$ cat src/rtl/draw_overlay_box_if.sv
// ============================================================================
// Module   : vga_if
// Purpose  : VGA timing/pixel bundle passed between drawing-chain stages.
// Revision : 1.0
// ============================================================================
`default_nettype none

interface vga_if;
  logic [10:0] hcount;
  logic [10:0] vcount;
  logic        hsync;
  logic        vsync;
  logic        hblnk;
  logic        vblnk;
  logic [11:0] rgb;

  modport vga_in  (input  hcount, vcount, hsync, vsync, hblnk, vblnk, rgb);
  modport vga_out (output hcount, vcount, hsync, vsync, hblnk, vblnk, rgb);
  modport slave   (input  hcount, vcount, hsync, vsync, hblnk, vblnk, rgb);
  modport master  (output hcount, vcount, hsync, vsync, hblnk, vblnk, rgb);
endinterface

`default_nettype wire

$ cat src/rtl/draw_overlay_box.sv
// ============================================================================
// Module   : draw_overlay_box
// Purpose  : Animated bordered box overlay: slides open top-down, then blinks
//            its border. One-cycle registered pass-through of the VGA stream.
// Revision : 1.0
// ============================================================================
`default_nettype none

module draw_overlay_box #(
  parameter int          X_START      = 400,
  parameter int          Y_START      = 200,
  parameter int          BOX_W        = 200,
  parameter int          BOX_H        = 100,
  parameter logic [2:0]  SHOW_STATE   = 3'b100,
  parameter logic [11:0] FILL_RGB     = 12'hFF0,
  parameter logic [11:0] BORDER_RGB   = 12'hF00,
  parameter int          BORDER_W     = 4,
  parameter int          REVEAL_STEP  = 4,
  parameter int          BLINK_FRAMES = 30
) (
  input  logic         clk,
  input  logic         rst,
  input  logic [2:0]   game_state,
  output logic         over_on,
  vga_if.vga_in        vga_in,
  vga_if.vga_out       vga_out
);

  localparam int c_RH_W = (BOX_H > 1) ? $clog2(BOX_H + 1) : 1;
  localparam int c_BC_W = (BLINK_FRAMES > 1) ? $clog2(BLINK_FRAMES) : 1;

  // Step is clamped to the box height so the widened sum can never wrap.
  localparam logic [c_RH_W:0]   c_STEP  = (c_RH_W + 1)'((REVEAL_STEP > BOX_H) ? BOX_H : REVEAL_STEP);
  localparam logic [c_RH_W:0]   c_BOX_H = (c_RH_W + 1)'(BOX_H);
  localparam logic [c_BC_W-1:0] c_BLINK_LAST = c_BC_W'((BLINK_FRAMES > 0) ? BLINK_FRAMES - 1 : 0);

  localparam logic [11:0] c_X_LO = 12'(X_START);
  localparam logic [11:0] c_X_HI = 12'(X_START + BOX_W);
  localparam logic [11:0] c_X_BL = 12'(X_START + BORDER_W);
  localparam logic [11:0] c_X_BR = 12'(X_START + BOX_W - BORDER_W);
  localparam logic [11:0] c_Y_LO = 12'(Y_START);
  localparam logic [11:0] c_Y_BT = 12'(Y_START + BORDER_W);
  localparam logic [11:0] c_Y_BB = 12'(Y_START + BOX_H - BORDER_W);

  localparam logic [1:0] c_IDLE   = 2'd0;
  localparam logic [1:0] c_REVEAL = 2'd1;
  localparam logic [1:0] c_SHOWN  = 2'd2;

  logic [1:0]        r_state;
  logic [c_RH_W-1:0] r_reveal_h;
  logic [c_BC_W-1:0] r_blink_cnt;
  logic              r_border_vis;
  logic              r_vblnk_d;

  logic              w_show;
  logic              w_tick;
  logic [c_RH_W:0]   w_sum;
  logic [c_RH_W-1:0] w_reveal_next;
  logic [11:0]       w_h;
  logic [11:0]       w_v;
  logic [11:0]       w_y_hi;
  logic              w_in_box;
  logic              w_border;
  logic              w_draw;
  logic [11:0]       w_rgb;

  assign w_show        = (game_state == SHOW_STATE);
  assign w_tick        = vga_in.vblnk & ~r_vblnk_d;
  assign w_sum         = {1'b0, r_reveal_h} + c_STEP;
  assign w_reveal_next = (w_sum >= c_BOX_H) ? c_BOX_H[c_RH_W-1:0] : w_sum[c_RH_W-1:0];

  assign w_h    = {1'b0, vga_in.hcount};
  assign w_v    = {1'b0, vga_in.vcount};
  assign w_y_hi = c_Y_LO + 12'(r_reveal_h);

  assign w_in_box = (w_h >= c_X_LO) && (w_h < c_X_HI) && (w_v >= c_Y_LO) && (w_v < w_y_hi);
  // Border is measured against the full box, so the bottom edge only shows once fully open.
  assign w_border = (w_h < c_X_BL) || (w_h >= c_X_BR) || (w_v < c_Y_BT) || (w_v >= c_Y_BB);
  assign w_draw   = (r_state != c_IDLE) && w_in_box && !vga_in.hblnk && !vga_in.vblnk;
  assign w_rgb    = !w_draw                  ? vga_in.rgb :
                    (w_border && r_border_vis) ? BORDER_RGB : FILL_RGB;

  always_ff @(posedge clk) begin
    if (rst) begin
      vga_out.hcount <= '0;
      vga_out.vcount <= '0;
      vga_out.hsync  <= 1'b0;
      vga_out.vsync  <= 1'b0;
      vga_out.hblnk  <= 1'b0;
      vga_out.vblnk  <= 1'b0;
      vga_out.rgb    <= '0;
      over_on        <= 1'b0;
      r_state        <= c_IDLE;
      r_reveal_h     <= '0;
      r_blink_cnt    <= '0;
      r_border_vis   <= 1'b1;
      r_vblnk_d      <= 1'b0;
    end else begin
      vga_out.hcount <= vga_in.hcount;
      vga_out.vcount <= vga_in.vcount;
      vga_out.hsync  <= vga_in.hsync;
      vga_out.vsync  <= vga_in.vsync;
      vga_out.hblnk  <= vga_in.hblnk;
      vga_out.vblnk  <= vga_in.vblnk;
      vga_out.rgb    <= w_rgb;
      over_on        <= w_draw;
      r_vblnk_d      <= vga_in.vblnk;

      // Leaving the show state wins over any frame tick in the same cycle.
      if (!w_show) begin
        r_state    <= c_IDLE;
        r_reveal_h <= '0;
      end else begin
        case (r_state)
          c_IDLE: begin
            r_state    <= c_REVEAL;
            r_reveal_h <= '0;
          end
          c_REVEAL: begin
            if (w_tick) begin
              r_reveal_h <= w_reveal_next;
              if (w_reveal_next == c_BOX_H[c_RH_W-1:0]) begin
                r_state      <= c_SHOWN;
                r_border_vis <= 1'b1;
                r_blink_cnt  <= '0;
              end
            end
          end
          c_SHOWN: begin
            if (w_tick && (BLINK_FRAMES > 0)) begin
              if (r_blink_cnt == c_BLINK_LAST) begin
                r_blink_cnt  <= '0;
                r_border_vis <= ~r_border_vis;
              end else begin
                r_blink_cnt <= r_blink_cnt + 1'b1;
              end
            end
          end
          default: r_state <= c_IDLE;
        endcase
      end
    end
  end

endmodule

`default_nettype wire
$ cat src/flat_wrapper.sv
// flat-port wrapper written by rule: the top's interface ports become plain ports
module draw_overlay_box_flat 
#(
  parameter int          X_START      = 400,
  parameter int          Y_START      = 200,
  parameter int          BOX_W        = 200,
  parameter int          BOX_H        = 100,
  parameter logic [2:0]  SHOW_STATE   = 3'b100,
  parameter logic [11:0] FILL_RGB     = 12'hFF0,
  parameter logic [11:0] BORDER_RGB   = 12'hF00,
  parameter int          BORDER_W     = 4,
  parameter int          REVEAL_STEP  = 4,
  parameter int          BLINK_FRAMES = 30
)
  (clk, rst, game_state, over_on, vga_in_hcount, vga_in_vcount, vga_in_hsync, vga_in_vsync, vga_in_hblnk, vga_in_vblnk, vga_in_rgb, vga_out_hcount, vga_out_vcount, vga_out_hsync, vga_out_vsync, vga_out_hblnk, vga_out_vblnk, vga_out_rgb);
  vga_if vga_in_i ();
  vga_if vga_out_i ();
  input  logic clk;
  input  logic rst;
  input  logic [2:0] game_state;
  output logic over_on;
  input wire logic [$bits(vga_in_i.hcount)-1:0] vga_in_hcount;
  input wire logic [$bits(vga_in_i.vcount)-1:0] vga_in_vcount;
  input wire logic [$bits(vga_in_i.hsync)-1:0] vga_in_hsync;
  input wire logic [$bits(vga_in_i.vsync)-1:0] vga_in_vsync;
  input wire logic [$bits(vga_in_i.hblnk)-1:0] vga_in_hblnk;
  input wire logic [$bits(vga_in_i.vblnk)-1:0] vga_in_vblnk;
  input wire logic [$bits(vga_in_i.rgb)-1:0] vga_in_rgb;
  output wire logic [$bits(vga_out_i.hcount)-1:0] vga_out_hcount;
  output wire logic [$bits(vga_out_i.vcount)-1:0] vga_out_vcount;
  output wire logic [$bits(vga_out_i.hsync)-1:0] vga_out_hsync;
  output wire logic [$bits(vga_out_i.vsync)-1:0] vga_out_vsync;
  output wire logic [$bits(vga_out_i.hblnk)-1:0] vga_out_hblnk;
  output wire logic [$bits(vga_out_i.vblnk)-1:0] vga_out_vblnk;
  output wire logic [$bits(vga_out_i.rgb)-1:0] vga_out_rgb;
  assign vga_in_i.hcount = vga_in_hcount;
  assign vga_in_i.vcount = vga_in_vcount;
  assign vga_in_i.hsync = vga_in_hsync;
  assign vga_in_i.vsync = vga_in_vsync;
  assign vga_in_i.hblnk = vga_in_hblnk;
  assign vga_in_i.vblnk = vga_in_vblnk;
  assign vga_in_i.rgb = vga_in_rgb;
  assign vga_out_hcount = vga_out_i.hcount;
  assign vga_out_vcount = vga_out_i.vcount;
  assign vga_out_hsync = vga_out_i.hsync;
  assign vga_out_vsync = vga_out_i.vsync;
  assign vga_out_hblnk = vga_out_i.hblnk;
  assign vga_out_vblnk = vga_out_i.vblnk;
  assign vga_out_rgb = vga_out_i.rgb;
  draw_overlay_box #(.X_START(X_START), .Y_START(Y_START), .BOX_W(BOX_W), .BOX_H(BOX_H), .SHOW_STATE(SHOW_STATE), .FILL_RGB(FILL_RGB), .BORDER_RGB(BORDER_RGB), .BORDER_W(BORDER_W), .REVEAL_STEP(REVEAL_STEP), .BLINK_FRAMES(BLINK_FRAMES)) u_core (.clk(clk), .rst(rst), .game_state(game_state), .over_on(over_on), .vga_in(vga_in_i), .vga_out(vga_out_i));
endmodule
$ cat config.mk
export PLATFORM = ihp-sg13g2
export DESIGN_NAME = draw_overlay_box_flat
export DESIGN_NICKNAME = d
export VERILOG_FILES = /design/src/rtl/draw_overlay_box_if.sv /design/src/rtl/draw_overlay_box.sv /design/src/flat_wrapper.sv
export SDC_FILE = /design/constraint.sdc
export NUM_CORES = 1
export LEC_CHECK = 0
export BUFFER_PORTS_ARGS = -buffer_cell sg13g2_buf_4
export CAP_MARGIN = 30
export CELL_PAD_IN_SITES_DETAIL_PLACEMENT = 0
export CELL_PAD_IN_SITES_GLOBAL_PLACEMENT = 1
export CORE_MARGIN = 22
export CORE_UTILIZATION = 42
export CTS_BUF_LIST = sg13g2_buf_8
export DETAILED_ROUTE_END_ITERATION = 8
export PLACE_DENSITY = 0.9
export SKIP_CTS_REPAIR_TIMING = 1
export SLEW_MARGIN = 30
export SYNTH_ARGS = -nofsm -noshare
export SYNTH_HDL_FRONTEND = slang
export SYNTH_SLANG_ARGS = --single-unit
$ cat constraint.sdc
create_clock -name clk -period 1.5 [get_ports clk]
set_input_delay 0.075 -clock clk [delete_from_list [all_inputs] [get_ports clk]]
set_output_delay 0.075 -clock clk [all_outputs]
set_load 0.05 [all_outputs]
==> reports/qor.txt, run 1 <==
Status = completed
DRT Pass-1 Iters = 4
Pleak = 0.3139 uW
Fmax = 742.9 MHz
Inst Count DP = 391
Die height = 148.3 um
Num rows = 27
Final setup violation count = 0
Final worst slack = 0.1538 ns
Worst min path class = input port to flip-flop
Core ar. = 10630 um2
DR iter-0 viols = 103
Max-fanout violation count = 0
FF/Latch Area = 2645 um2
GPL Wtd Cong = 0.5204
Largest net degree at the start of global routing = 9
# IOs = 82
# fillers = 551
Worst EP required = 1.56 ns
Max H-tree Level = 3
Crit path DAT = 1.40 ns
Commonest non-fill, non-tap cell in the layout = buf_4
Initial Utilization = 42.94%
Worst clock skew = 0.001161 ns
Seq/Total Area, Yosys = 57.95%
CP max FO = 8
CP Capture Type = flip-flop
Area of the multi-input gates = 1669 um2
Place WS = 0.1295 ns
CTS tree = done
Worst skew pair latency = 0.17 ns
Yosys top cell area share = 57.95%
CP Launch Type = flip-flop
Max clock buf depth = 2
Netlist cell types = 29
Initial antenna violation count = 0
Total Routing Usage GR = 5.433%
Yosys warning count = 1
Die Area = 21980 um2
Fin cells = 402
Slew headroom = 92.02%
Synth Cell Area = 4565 um2
Nets = 445
Congestion Overflow GR = 0
Final period util = 89.74%
Via count = 1970
Max-Cap Viols = 0
Vias per cell = 4.900
Actual slew at the worst max-slew pin = 0.2000 ns
Layout cell share with drive strength beyond 1 = 23.13%
First-pass GRT wire length = 13190 um
Synth area leader = dfrbpq_1
Pwr dens = 489.5 nW/um2
Maximum VDD drop = 5.096 mV
TritonCTS Buffers = 9
Worst hold path depth = 2
Final Max Slew Viols = 0
Ant diodes = 0
Detailed placement HPWL = 7305 um
Flop and latch count out of synthesis = 54
Sum of negative setup slack = 0 ns
Clk root buf = buf_8
DR WL/cell = 21.41 um
Synth Instances = 254
R2R cell count = 7
Clock transition at the registers of the reported paths = 0.03 ns
Final hold vios = 0
Minimum clock period = 1.346 ns
Die Wd = 148.3 um
Commonest cells after routing, fill and taps aside = 81 x buf_4, 54 x dfrbpq_1, 54 x tiehi, 31 x nor2b_1, 22 x nor2_1
Largest cells by area after synthesis = dfrbpq_1 58%, nor2b_1 6.2%, nor2_1 3.5%
Routed Wire Length = 8605 um
Count of inserted tapcells = 0
Kind of critical path = flip-flop to flip-flop
PortBufs = 81
CTS Sinks = 54
DRT antenna net count = 0
Mean post-synth cell area = 17.97 um2
Synthesis-to-layout area growth = 38.00%
DRC = 0
RSZ-0062 raised after global routing = false
Number of global-route vias before repair = 1964
==> layout make-up <==
| class | count | share of cell area, % |
|---|---|---|
| Inverter | 18 | 1.555 |
| Clock inverter | 2 | 0.1728 |
| Multi-Input combinational cell | 171 | 26.50 |
| Timing Repair Buffer | 94 | 20.19 |
| Clock buffer | 9 | 3.370 |
| Sequential cell | 54 | 41.99 |
| Tie cell | 54 | 6.221 |
==> cells by family after synthesis <==
group / after synthesis / share of synthesized area [%]
other cells: 1 / 0.1590
compound gates: 40 / 9.300
buf+inv: 28 / 5.326
simple gates: 125 / 25.36
xor+xnor: 6 / 1.908
flops: 54 / 57.95
==> through the flow <==
step | hold WS, ns | total power (uW) | area, um2 | utilization [%]
finish | 0.04960 | 3084 | 6300 | 59.26
global route | 0.03674 | 3185 | 6300 | 59.26
CTS | 0.04097 | 3112 | 6298 | 59.24
detailed placement | 0.2303 | 2332 | 6075 | 57.14
global placement | 0.2285 | 2329 | 6075 | 57.14
floorplan | 0.1651 | 2177 | 4950 | -
==> critical path, cell delays in order (launching register included) <==
cell	delay (ns)
dfrbpq_1	0.24
xor2_1	0.16
nand2b_2	0.08
a221oi_1	0.14
nand4_1	0.19
a21o_2	0.20
buf_2	0.12
and3_1	0.10
==> final timing paths <==
path / slack (ns) / start / end
max: 0.15 / u_core.r_reveal_h[3] / u_core.vga_out.rgb[0]
min: 0.05 / rst / u_core.r_vblnk_d
max reg2reg: 0.15 / u_core.r_reveal_h[3] / u_core.vga_out.rgb[0]
min reg2reg: 0.28 / u_core.r_reveal_h[1] / u_core.r_reveal_h[1]
==> per-layer routing <==
layer | GRT usage, % | vias to the layer above | routed length, um
Metal2 | 14.41 | 813 | 4876
Metal4 | 0 | 0 | 92
Metal3 | 8.106 | 13 | 3636
Metal1 | - | 1144 | -
Metal5 | 0 | - | 0
==> where the power goes <==
| group | total (uW) | switching [uW] | internal [uW] |
|---|---|---|---|
| combinational | 310 | 174 | 136 |
| clock | 770 | 325 | 445 |
| sequential | 2000 | 9.54 | 1990 |
==> cell usage after synthesis <==
cell type  number
nand2_1        11
xor2_1          3
tiehi           1
nor2_1         22
nor3_1         10
and3_1          7
buf_2           1
buf_8           2
a21o_2          1
or4_1           1
xnor2_1         3
a21oi_1        14
o21ai_1        12
nand3_1         6
buf_1           6
nand2b_2        1
nor4_1          3
nand2b_1        7
nand4_1        11
a22oi_1         1
nand3b_1        6
buf_16          1
and2_1          7
inv_1          18
or2_1           2
dfrbpq_1       54
a221oi_1        6
a21o_1          6
nor2b_1        31
==> flip-flops by register name (all words and copies together), names as in the netlist, 2 cells and up <==
| register | count |
|---|---|
| u_core.r_blink_cnt | 5 |
| u_core.r_reveal_h | 7 |
| u_core.r_state | 2 |
| u_core.vga_out.hcount | 11 |
| u_core.vga_out.rgb | 12 |
| u_core.vga_out.vcount | 11 |
Power figures use the tool's default switching activity.
==> run 2, diff against run 1 <==
--- a/config.mk
+++ b/config.mk
@@ -5,16 +5,18 @@
 export SDC_FILE = /design/constraint.sdc
 export NUM_CORES = 1
 export LEC_CHECK = 0
+export ABC_AREA = 1
 export BUFFER_PORTS_ARGS = -buffer_cell sg13g2_buf_4
 export CAP_MARGIN = 30
 export CELL_PAD_IN_SITES_DETAIL_PLACEMENT = 0
 export CELL_PAD_IN_SITES_GLOBAL_PLACEMENT = 1
 export CORE_MARGIN = 22
-export CORE_UTILIZATION = 42
+export CORE_UTILIZATION = 41
 export CTS_BUF_LIST = sg13g2_buf_8
 export DETAILED_ROUTE_END_ITERATION = 8
 export PLACE_DENSITY = 0.9
 export SKIP_CTS_REPAIR_TIMING = 1
+export SKIP_LAST_GASP = 1
 export SLEW_MARGIN = 30
 export SYNTH_ARGS = -nofsm -noshare
 export SYNTH_HDL_FRONTEND = slang
==> reports/qor.txt, run 2 <==
Status = completed
Commonest non-fill, non-tap cell in the layout = buf_4
DR iter-0 viols = 120 (+17%)
Routed Wire Length = 8480 um (-1.5%)
Final hold vios = 0 (unchanged)
DR WL/cell = 20.24 um (-5.5%)
Ant diodes = 0 (unchanged)
Initial antenna violation count = 0 (unchanged)
Synth area leader = dfrbpq_1
Number of global-route vias before repair = 2002 (+1.9%)
Crit path DAT = 1.36 ns (-0.04 ns)
Compound-gate portion of the synthesized area = 6.036% (-3.3 points)
Pwr dens = 500.3 nW/um2 (+2.2%)
Max clock buf depth = 2 (unchanged)
Count of inserted tapcells = 0 (unchanged)
Largest net degree at the start of global routing = 9 (unchanged)
Power, Total = 3091 uW (+0.23%)
Post-synthesis xor/xnor area fraction = 0.6617% (-1.2 points)
Num rows = 27 (unchanged)
TritonCTS Buffers = 9 (unchanged)
Biggest register = u_core.vga_out.rgb
RSZ-0062 raised after global routing = false
Maximum VDD drop = 6.679 mV (+31%)
WL Metal3 = 3349 um (-7.9%)
Post-layout util = 58.66% (-0.60 points)
Count leader, synth = dfrbpq_1
Slew headroom = 90.87% (-1.2 points)
DRT Pass-1 Iters = 4 (unchanged)
Minimum clock period = 1.298 ns (-0.04771 ns)
Initial Utilization = 41.65% (-1.3 points)
Final period util = 86.56% (-3.2 points)
Fin cells = 419 (+4.2%)
Detailed placement HPWL = 7185 um (-1.6%)
Max-fanout violation count = 0 (unchanged)
Largest cells by area after synthesis = dfrbpq_1 60%, nor2_1 8.1%, inv_1 5.1%
Kind of critical path = flip-flop to flip-flop
PortBufs = 81 (unchanged)
Actual slew at the worst max-slew pin = 0.2289 ns (+0.02884 ns)
Yosys warning count = 1 (unchanged)
CTS tree = done
Nets = 462 (+3.8%)
Layout cell share with drive strength beyond 1 = 23.39% (+0.25 points)
Max H-tree Level = 3 (unchanged)
Synth top cells by count = 54 x dfrbpq_1, 49 x nor2_1, 41 x inv_1
Worst min path class = input port to flip-flop
Post-synthesis mux area share = 0% (unchanged)
Metal4 routed WL = 65 um (-29%)
Die height = 147.4 um (-0.55%)
Total Routing Usage GR = 5.476% (+0.043 points)
Worst EP required = 1.56 ns (about the same)
Max FFs per register = 12 (unchanged)
Synthesis-to-layout area growth = 40.82%
Die Area = 21740 um2 (-1.1%)
Clock transition at the registers of the reported paths = 0.03 ns (about the same)
Flop and latch count out of synthesis = 54 (unchanged)
Final Max Slew Viols = 0 (unchanged)
Via count = 1934 (-1.8%)
Vias per cell = 4.616 (-5.8%)
Congestion Overflow GR = 0 (unchanged)
Netlist cell types = 23 (-21%)
CP Launch Type = flip-flop
GPL Wtd Cong = 0.5212 (+0.15%)
CP Capture Type = flip-flop
Max-Cap Viols = 0 (unchanged)
# IOs = 82 (unchanged)
Sum of negative setup slack = 0 ns (unchanged)
Commonest cells after routing, fill and taps aside = 81 x buf_4, 54 x dfrbpq_1, 54 x tiehi, 49 x nor2_1, 43 x inv_1
Final setup violation count = 0 (unchanged)
DRC = 0 (unchanged)
Clk root buf = buf_8
Fmax = 770.2 MHz (+3.7%)
CP max FO = 7 (-1)
Mean post-synth cell area = 16.13 um2 (-10%)
CTS Sinks = 54 (unchanged)
DRT antenna net count = 0 (unchanged)
Main combinational cell family by area after synthesis = simple AND/OR/NAND/NOR gates
Worst clock skew = 0.002883 ns (+0.001721 ns)
Simple logic cell fraction of the synthesized area = 26.76% (+1.4 points)
Pleak = 0.3062 uW (-2.4%)
Worst skew pair latency = 0.17 ns (about the same)
First-pass GRT wire length = 12990 um (-1.5%)
Synth Instances = 272 (+7.1%)
Synth Cell Area = 4387 um2 (-3.9%)
Wire length on Metal2 = 5049 um (+3.5%)
Biggest regs = u_core.vga_out.rgb: 12 flops, u_core.vga_out.hcount: 11 flops, u_core.vga_out.vcount: 11 flops
Core ar. = 10530 um2 (-0.92%)
Post-synth top flop = dfrbpq_1
Yosys top cell area share = 60.30% (+2.3 points)
Die Wd = 147.4 um (-0.55%)
Seq/Total Area, Yosys = 60.30% (+2.3 points)
Inst Count DP = 408 (+4.3%)
-- run 2: cell types whose count changed after synthesis, sizes merged, moves of 4 or more --
| cell | change |
|---|---|
| a21o | -7 |
| a221oi | -5 |
| and3 | -7 |
| buf | -6 |
| inv | +24 |
| nand2 | +21 |
| nand2b | -6 |
| nand3 | +10 |
| nand3b | -4 |
| nand4 | -9 |
| nor2 | +27 |
| nor2b | -13 |
| nor3 | +6 |
| o21ai | -4 |
-- run 2: logic make-up after synthesis --
| logic type | Yosys count |
|---|---|
| and+or+nand+nor | 141 |
| DFF | 54 |
| AOI/OAI and AO/OA | 28 |
| xor gates and xnor gates | 2 |
| other | 1 |
| buffers and inverters | 46 |
-- run 2: through the flow --
| step | setup slack, ns | hold WS (ns) | area (um2) |
|---|---|---|---|
| 5_1_grt | 0.05214 | 0.03290 | 6178 |
| 4_1_cts | 0.1940 | 0.03893 | 6178 |
| 6_report | 0.2016 | 0.05031 | 6178 |
| 3_5_place_dp | 0.2059 | 0.2293 | 5955 |
| 2_1_floorplan | 0.3621 | 0.1647 | 4772 |
| 3_3_place_gp | 0.2314 | 0.2287 | 5955 |
-- run 2: path summary, 6_finish.rpt --
check / start / endpoint / slack [ns] / depth (start not counted)
worst min-delay path: vga_in_rgb[1] / u_core.vga_out.rgb[1] / 0.05 / 2
worst max register to register: u_core.r_reveal_h[3] / u_core.vga_out.rgb[4] / 0.20 / 9
worst min register to register: u_core.r_reveal_h[0] / u_core.r_reveal_h[0] / 0.28 / 2
worst max-delay path: u_core.r_reveal_h[3] / u_core.vga_out.rgb[4] / 0.20 / 9
-- run 2: area by class of cell --
| type | instances | area (um2) |
|---|---|---|
| clock inverters | 2 | 10.89 |
| tie cells | 54 | 391.9 |
| multi-input cells | 171 | 1468 |
| clock buffers | 9 | 212.3 |
| repair buffers | 87 | 1219 |
| flip-flops and latches | 54 | 2645 |
| inverters | 42 | 230.4 |
| fillers | 590 | 4355 |
-- run 2: report_power, final --
group,switching [uW],internal (uW)
Combinational,176,129
Clock,336,446
Sequential,10.2,1990
Total,522,2570
-- run 2: per-layer routing --
metal   share of wire, %  vias to the layer above  global-route usage [%]
Metal5              0.19                        -                       0
Metal2                60                      784                   14.98
Metal4              0.77                        2                       0
Metal3                39                        8                   7.832
Metal1                 -                     1140                       -
-- run 2: critical path: stages, from the launching register on --
cell	delay (ns)
dfrbpq_1	0.25
nand2_2	0.09
o21ai_1	0.22
a22oi_1	0.11
nor3_2	0.08
and2_2	0.13
nand2_2	0.08
buf_1	0.13
nand3_1	0.05
nand2_1	0.04
==> run 3, diff against run 2 <==
--- a/config.mk
+++ b/config.mk
@@ -11,10 +11,10 @@
 export CELL_PAD_IN_SITES_DETAIL_PLACEMENT = 0
 export CELL_PAD_IN_SITES_GLOBAL_PLACEMENT = 1
 export CORE_MARGIN = 22
-export CORE_UTILIZATION = 41
+export CORE_UTILIZATION = 30
 export CTS_BUF_LIST = sg13g2_buf_8
 export DETAILED_ROUTE_END_ITERATION = 8
-export PLACE_DENSITY = 0.9
+export PLACE_DENSITY = 0.71
 export SKIP_CTS_REPAIR_TIMING = 1
 export SKIP_LAST_GASP = 1
 export SLEW_MARGIN = 30
==> constraint.sdc (replaced) <==
create_clock -name clk -period 1.46 [get_ports clk]
set_input_delay 0.073 -clock clk [delete_from_list [all_inputs] [get_ports clk]]
set_output_delay 0.073 -clock clk [all_outputs]
set_load 0.05 [all_outputs]
==> reports/qor.txt, run 3 (same netlist as run 2, synthesis figures left out) <==
Status = completed
DR WL/cell = 21.04 um (+4.0%)
Max FFs per register = 12 (unchanged)
RSZ-0062 raised after global routing = false
Maximum VDD drop = 5.517 mV (-17%)
CTS tree = done
Count of inserted tapcells = 0 (unchanged)
Initial antenna violation count = 0 (unchanged)
Max clock buf depth = 2 (unchanged)
First-pass GRT wire length = 13680 um (+5.3%)
Ant diodes = 0 (unchanged)
WL Metal3 = 3780 um (+13%)
Die Wd = 164.9 um (+12%)
Int Pwr = 2638 uW (+2.7%)
Power, Total = 3177 uW (+2.8%)
Synthesis-to-layout area growth = 40.98%
Die height = 164.9 um (+12%)
Total Routing Usage GR = 4.673% (-0.80 points)
Worst skew pair latency = 0.18 ns (about the same)
Nets = 463 (+0.22%)
Slew headroom = 91.78% (+0.91 points)
Sum of negative setup slack = 0 ns (unchanged)
Number of global-route vias before repair = 2086 (+4.2%)
Net Switching = 538.5 uW (+3.1%)
Vias per cell = 4.700 (+1.8%)
Worst clock skew = 0.003687 ns (+0.0008044 ns)
TritonCTS Buffers = 9 (unchanged)
Actual slew at the worst max-slew pin = 0.2060 ns (-0.02284 ns)
Max-fanout violation count = 0 (unchanged)
DRT Pass-1 Iters = 4 (unchanged)
DR iter-0 viols = 61 (-49%)
CP Capture Type = flip-flop
CP Launch Type = flip-flop
Kind of critical path = flip-flop to flip-flop
DRT antenna net count = 0 (unchanged)
Biggest regs = u_core.vga_out.rgb: 12 flops, u_core.vga_out.hcount: 11 flops, u_core.vga_out.vcount: 11 flops
PortBufs = 81 (unchanged)
Fmax = 809.4 MHz (+5.1%)
Initial Utilization = 31.08% (-11 points)
Congestion Overflow GR = 0 (unchanged)
Crit path DAT = 1.28 ns (-0.08 ns)
Commonest non-fill, non-tap cell in the layout = buf_4
Combinational power share = 9.9% (about the same)
Num rows = 31 (+15%)
Clock transition at the registers of the reported paths = 0.03 ns (about the same)
Max-Cap Viols = 0 (unchanged)
Layout cell share with drive strength beyond 1 = 23.33% (-0.056 points)
Worst EP required = 1.51 ns (-0.05 ns)
Clk root buf = buf_8
Final period util = 84.62% (-1.9 points)
Largest net degree at the start of global routing = 9 (unchanged)
Pleak = 0.5302 uW (+73%)
Clock network power share = 25.3% (about the same)
CP max FO = 7 (unchanged)
Switch share = 16.95% (+0.052 points)
Worst min path class = input port to flip-flop
# IOs = 82 (unchanged)
Final setup violation count = 0 (unchanged)
GPL Wtd Cong = 0.4928 (-5.4%)
Routed Wire Length = 8838 um (+4.2%)
Wire length on Metal2 = 4954 um (-1.9%)
Max H-tree Level = 3 (unchanged)
Core ar. = 14120 um2 (+34%)
Final hold vios = 0 (unchanged)
Die Area = 27200 um2 (+25%)
Detailed placement HPWL = 7507 um (+4.5%)
Pwr dens = 513.7 nW/um2 (+2.7%)
CTS Sinks = 54 (unchanged)
Final Max Slew Viols = 0 (unchanged)
Metal4 routed WL = 102 um (+57%)
Via count = 1974 (+2.1%)
Biggest register = u_core.vga_out.rgb
Register share of total power = 64.8% (about the same)
DRC = 0 (unchanged)
Commonest cells after routing, fill and taps aside = 81 x buf_4, 54 x dfrbpq_1, 54 x tiehi, 49 x nor2_1, 43 x inv_1
Minimum clock period = 1.235 ns (-0.06299 ns)
# fillers = 865 (+47%)
==> run 3: cell count changes in the layout (fill, tap and decap cells not counted), sizes merged <==
cell  previous run  this run
buf             96        97
==> run 3: critical path: stages (launching register included) <==
cell	delay, ns
dfrbpq_1	0.26
nand2_2	0.10
xnor2_1	0.14
a22oi_1	0.10
nand2_1	0.07
nand2_1	0.04
nand2_1	0.06
nand2_2	0.06
nand2_2	0.09
buf_1	0.12
a21oi_1	0.07
==> run 3: path summary, 6_finish.rpt <==
check                       start                     to  slack, ns  cells past startpoint
max          u_core.r_reveal_h[3]  u_core.vga_out.rgb[9]       0.22                     10
min                 vga_in_rgb[1]  u_core.vga_out.rgb[1]       0.05                      2
max reg2reg  u_core.r_reveal_h[3]  u_core.vga_out.rgb[9]       0.22                     10
min reg2reg  u_core.r_reveal_h[0]   u_core.r_reveal_h[0]       0.27                      2
==> run 3: area by class of cell <==
class	count	area [um2]	share of cell area [%]
multi-input cells	171	1468	23.73
flip-flops and latches	54	2645	42.77
inverters	42	230.4	3.725
repair buffers	88	1227	19.83
clock buffers	9	212.3	3.432
tie cells	54	391.9	6.336
clock inverters	2	10.89	0.1760
==> run 3: power groups by stage <==
stage	combinational (uW)	sequential, uW	clock (uW)
2_1_floorplan	75.9	2160	0
3_3_place_gp	316	2080	0
3_5_place_dp	317	2080	0
4_1_cts	318	2060	838
5_1_grt	340	2060	893
6_report	314	2060	805
==> run 3: layer usage <==
metal	share of wire [%]	track usage (%)
Metal2	56	12.16
Metal3	43	7.095
Metal4	1.2	0.05123
Metal5	0	0
==> run 3: stage by stage <==
step	hold WS [ns]	instance area [um2]	util, %	cells	setup slack [ns]
2_1_floorplan	0.1627	4772	-	325	0.3221
3_3_place_gp	0.2268	5962	42.23	409	0.2793
3_5_place_dp	0.2270	5962	42.23	409	0.2367
4_1_cts	0.03438	6185	43.81	420	0.2212
5_1_grt	0.01911	6185	43.81	420	0.04883
6_report	0.04505	6185	43.81	420	0.2245
